### src/rtl/hatch_fetch.sv
// hatch_fetch: answers hatch instruction-fetch requests by reading the
// 6-byte big-endian instruction at hatch_address from a 32-bit word memory,
// one read outstanding at a time, two or three words per instruction.
module hatch_fetch #(
    parameter logic [47:0] FILL_INSN = 48'h0,
    parameter int unsigned MEM_AW    = 30
) (
    input  logic              clk,
    input  logic              rst,
    input  logic [31:0]       hatch_address,
    output logic [47:0]       hatch_instruction,
    output logic              hatch_valid,
    output logic [MEM_AW-1:0] mem_addr,
    output logic              mem_rd,
    input  logic [31:0]       mem_rdata,
    input  logic              mem_rvalid
);

    typedef enum logic [1:0] {
        S_IDLE,
        S_ISSUE,
        S_WAIT,
        S_DONE
    } state_t;

    state_t            state;
    logic [31:0]       cur_addr;
    logic              cur_ok;
    logic [1:0]        word_idx;
    logic [63:0]       word_buf;

    logic              addr_new;
    logic              begin_fetch;
    logic [MEM_AW-1:0] start_word;
    logic [1:0]        offset;
    logic              last_word;
    logic [95:0]       line;
    logic [95:0]       aligned;
    logic [47:0]       insn;

    // Fetch-start decision and byte extraction from the captured words
    always_comb begin
        addr_new    = !cur_ok || (hatch_address != cur_addr);
        // A completing read for a stale address restarts immediately; its data is dropped.
        begin_fetch = (((state == S_IDLE) || (state == S_DONE)) && addr_new) ||
                      ((state == S_WAIT) && mem_rvalid && addr_new);
        start_word  = hatch_address[MEM_AW+1:2];
        offset      = cur_addr[1:0];
        last_word   = (word_idx == ((offset == 2'd3) ? 2'd2 : 2'd1));
        // Earliest word sits in the top bits; two-word fetches are left-justified.
        line        = (offset == 2'd3) ? {word_buf, mem_rdata}
                                       : {word_buf[31:0], mem_rdata, 32'h0};
        aligned     = line << {offset, 3'b000};
        insn        = aligned[95:48];
    end

    // Fetch FSM with registered memory-port and hatch outputs
    always_ff @(posedge clk or posedge rst) begin
        if (rst) begin
            state             <= S_IDLE;
            cur_addr          <= '0;
            cur_ok            <= 1'b0;
            word_idx          <= '0;
            word_buf          <= '0;
            mem_rd            <= 1'b0;
            mem_addr          <= '0;
            hatch_valid       <= 1'b0;
            hatch_instruction <= FILL_INSN;
        end else if (begin_fetch) begin
            state             <= S_ISSUE;
            cur_addr          <= hatch_address;
            cur_ok            <= 1'b1;
            word_idx          <= '0;
            mem_rd            <= 1'b1;
            mem_addr          <= start_word;
            hatch_valid       <= 1'b0;
            hatch_instruction <= FILL_INSN;
        end else begin
            case (state)
                S_ISSUE: begin
                    mem_rd <= 1'b0;
                    state  <= S_WAIT;
                end
                S_WAIT: begin
                    if (mem_rvalid) begin
                        if (last_word) begin
                            state             <= S_DONE;
                            hatch_valid       <= 1'b1;
                            hatch_instruction <= insn;
                        end else begin
                            word_buf <= {word_buf[31:0], mem_rdata};
                            word_idx <= word_idx + 2'd1;
                            mem_rd   <= 1'b1;
                            mem_addr <= mem_addr + 1'b1;
                            state    <= S_ISSUE;
                        end
                    end
                end
                S_IDLE, S_DONE: begin
                    state <= state;
                end
                default: state <= S_IDLE;
            endcase
        end
    end

endmodule

### config.mk
export PLATFORM = asap7
export DESIGN_NAME = hatch_fetch
export DESIGN_NICKNAME = d
export VERILOG_FILES = /design/src/rtl/hatch_fetch.sv
export SDC_FILE = /design/constraint.sdc
export NUM_CORES = 1
export LEC_CHECK = 0
export CORE_ASPECT_RATIO = 0.5
export CORE_MARGIN = 1
export CORE_UTILIZATION = 64
export CORNER = BC
export CTS_CLUSTER_DIAMETER = 20
export DETAILED_ROUTE_END_ITERATION = 10
export DONT_BUFFER_PORTS = 1
export PLACE_DENSITY_LB_ADDON = 0.2
export SYNTH_ARGS = -nofsm -noshare
export SYNTH_HDL_FRONTEND = slang
export SYNTH_SLANG_ARGS = --single-unit
### constraint.sdc
# times in ps, capacitances in fF
create_clock -name clk -period 430 [get_ports clk]
set_clock_uncertainty 20 [all_clocks]
set_input_delay 43 -clock clk [delete_from_list [all_inputs] [get_ports clk]]
set_output_delay 43 -clock clk [all_outputs]
set_load 1 [all_outputs]
==> results by group <==
STA
  – Hold Violations, Final: 0
  – Setup TNS: 0 ps
  – Hold WS: 2.950 ps
  – Worst-Margin Slew: around 300 ps
  – Worst slew margin: 6.083%
  – Setup violators final: 0
  – Max frequency: around 2.6 GHz
  – Final Max Slew Viols: 0
  – Unrepaired setup endpoints after global routing: false
  – Post-route clock period utilization: between 80% and 90%
  – Fin crit period: 382.9 ps

Status
  – Status: finished clean

Synth
  – FF+latch count, synth: 157
  – Largest area contributor in the netlist: DFFASRHQNx1
  – Synth top area cells: DFFASRHQNx1 42%, AO21x1 7.4%, OAI22x1 4.9%
  – Mapped Avg Cell Area: 0.1376 µm²
  – Netlist cell types: 36
  – Share of the synthesized area in the top cell type: 41.79%
  – Yosys warning total: 1
  – Cell count after synthesis: 1035
  – Mapped Area: ~140 µm²
  – Sequential element share of the synthesized area: 41.79%

CTS
  – Max clock buf depth: 2
  – CTS tree: done
  – Root buf cell: BUFx4
  – Hold-fix buffers, CTS: 196
  – CTS resizes: 0
  – H-tree levels: 4
  – CTS Buf Count: 17
  – Total setup buffers inserted after CTS: 0
  – Worst skew pair latency: 64 ps
  – Clock Sinks: around 160
  – Worst-path clk slew: about 14 ps

Route
  – Drt first pass iters: 4
  – Total routed wirelength: 3611 µm
  – DR DRC count: 0
  – Via Count: 11.54k
  – Routed vias/inst: 8.083
  – Final ANT Viol Nets: 0
  – DR iter-0 viols: 378
  – WL/cell: roughly 2.5 µm

Floorplan
  – CORE AREA: 216.1 µm²
  – Die extent in y: about 13 µm
  – Die area: ~290 µm²
  – Chip width: around 23 µm
  – Starting density of the core: approximately 66%
  – FP Rows: 38
  – Io pins: 147

Final layout
  – Commonest cells after routing, fill and taps aside: 201 x BUFx2, 157 x DFFASRHQNx1, 157 x TIEHIx1
  – Commonest non-fill, non-tap cell in the layout: BUFx2
  – Syn-to-layout area delta: 16.06%
  – Final nets: roughly 1.4k
  – N_diodes: 0
  – Multi-input logic area: 68.54 µm²
  – Register area: 59.52 µm²
  – Share of layout cells above drive strength 1: around a third
  – Fillers: ~1.1k

Power
  – Reg power frac: 27.6%
  – Sw frac: 39.47%
  – PnR Total Power: 0.002800 W
  – Pint: 0.001695 W
  – Switching pwr: ~0.0011 W
  – PwrDens: 16940 nW/µm²
  – VDD IR max: about 6.4 mV
  – Leakage power: slightly below 90 nW
  – Gate power share: a little over half
  – Clock share of power: approximately a fifth

Place
  – Final HPWL DP: 2315 µm
  – Routability Congestion: 0.5965
  – I/O Buffers: 0

Worst setup path
  – R2R depth: 7
  – Worst EP arrival: 409 ps
  – WS Path Type: reg2reg
  – Required @ worst endpoint: ~460 ps
  – CP max FO: 89
  – Nature of the critical path endpoint: flop
  – Startpoint types: flop

Global route
  – Vias in the first global route: about 10k
  – Tot GR Track Use: about 15%
  – First-pass GRT wire length: 5557 µm
  – Largest net degree at the start of global routing: 90
  – Total global routing overflow: 0

Worst hold path
  – Worst hold path type: in2reg
  – Hold path cells: 5

Job
  – Max Cap Violations: 0
## power groups by stage
| stage | combinational (W) | sequential [W] | clock, W |
|---|---|---|---|
| 6_report | 0.00150 | 0.000774 | 0.000525 |
| 5_1_grt | 0.00155 | 0.000780 | 0.000540 |
| 4_1_cts | 0.00147 | 0.000769 | 0.000523 |
| 3_5_place_dp | 0.00135 | 0.000777 | 0 |
| 3_3_place_gp | 0.00134 | 0.000773 | 0 |
| 2_1_floorplan | 0.00131 | 0.000765 | 0 |
## layout make-up
| cell class | instances | area share [%] |
|---|---|---|
| clock buffer | 26 | 2.911 |
| clock inverter | 4 | 0.1852 |
| inverter | 151 | 4.013 |
| multi-input combinational | 638 | 41.46 |
| sequential | 157 | 36.00 |
| tap | 76 | 1.341 |
| tie | 157 | 4.154 |
| timing repair buffer | 218 | 9.931 |
## sequential cells by signal (all words and copies together), names as in the netlist
register / count
mem_addr: 30
mem_rd: 1
hatch_instruction: 48
word_idx: 2
word_buf: 40
cur_addr: 32
state: 2
hatch_valid: 1
cur_ok: 1
## path summary, 6_finish.rpt
path                                        from                    end  slack (ps)
max in group asynchronous                    rst  hatch_instruction[43]         291
min                             hatch_address[2]            mem_addr[0]           3
max reg2reg                          cur_addr[0]  hatch_instruction[27]          47
max                                  cur_addr[0]  hatch_instruction[27]          47
min in group asynchronous                    rst            mem_addr[4]           6
min reg2reg                hatch_instruction[38]  hatch_instruction[38]          19
## logic make-up (layout without fill, tap and decap cells)
kind of cell | Yosys count | count (layout) | share of synthesized area (%)
DFF | 157 | 157 | 41.79
xor gates and xnor gates | 48 | 48 | 5.538
and+or+nand+nor | 242 | 242 | 15.86
buffers and inverters | 239 | 399 | 10.11
AOI/OAI and AO/OA | 348 | 348 | 26.68
other | 1 | 157 | 0.03071
## critical path, stage by stage (launching register included)
cell,delay [ps]
DFFASRHQNx1,57
BUFx3,41
OR4x1,57
NAND2x1,18
NAND2x1,11
AO21x2,40
BUFx6f,37
OAI22x1,18
## synthesized netlist by cell type, drive strengths merged
master       n
XNOR2       39
OA21        57
INV        151
OR2         30
AND2        41
NAND3        1
NOR3         1
DFFASRHQN  157
AO21       122
TIEHI        1
OA22         4
AND3        32
AND4        44
XOR2         9
OA211       51
NOR2         7
AO221        1
AOI22        3
OAI22       48
AOI211       1
OR5          9
AND5         4
AO22         5
OR4         17
NAND2       34
OAI21        5
AOI21       51
BUF         88
OR3         22
## layer usage
metal / routed length [µm] / track usage (%) / share of wire, % / vias to the layer above
M3: 1790 / 30.47 / 50 / 1156
M7: 0 / 0 / 0 / -
M5: 159 / 4.729 / 4.4 / 0
M4: 583 / 6.256 / 16 / 185
M2: 1077 / 32.53 / 30 / 6209
M1: - / - / - / 3985
M6: 0 / 0 / 0 / 0
## metrics by stage
| step | area, µm² | setup slack (ps) | cells | util (%) |
|---|---|---|---|---|
| finish | 165.3 | 47.09 | 1427 | 76.50 |
| global route | 165.3 | 43.93 | 1427 | 76.50 |
| CTS | 165.2 | 61.31 | 1425 | 76.44 |
| detailed placement | 145.8 | 77.62 | 1199 | 67.46 |
| global placement | 145.8 | 82.10 | 1199 | 67.46 |
| floorplan | 149.3 | 72.46 | 1191 | - |
Power figures use the tool's default switching activity.
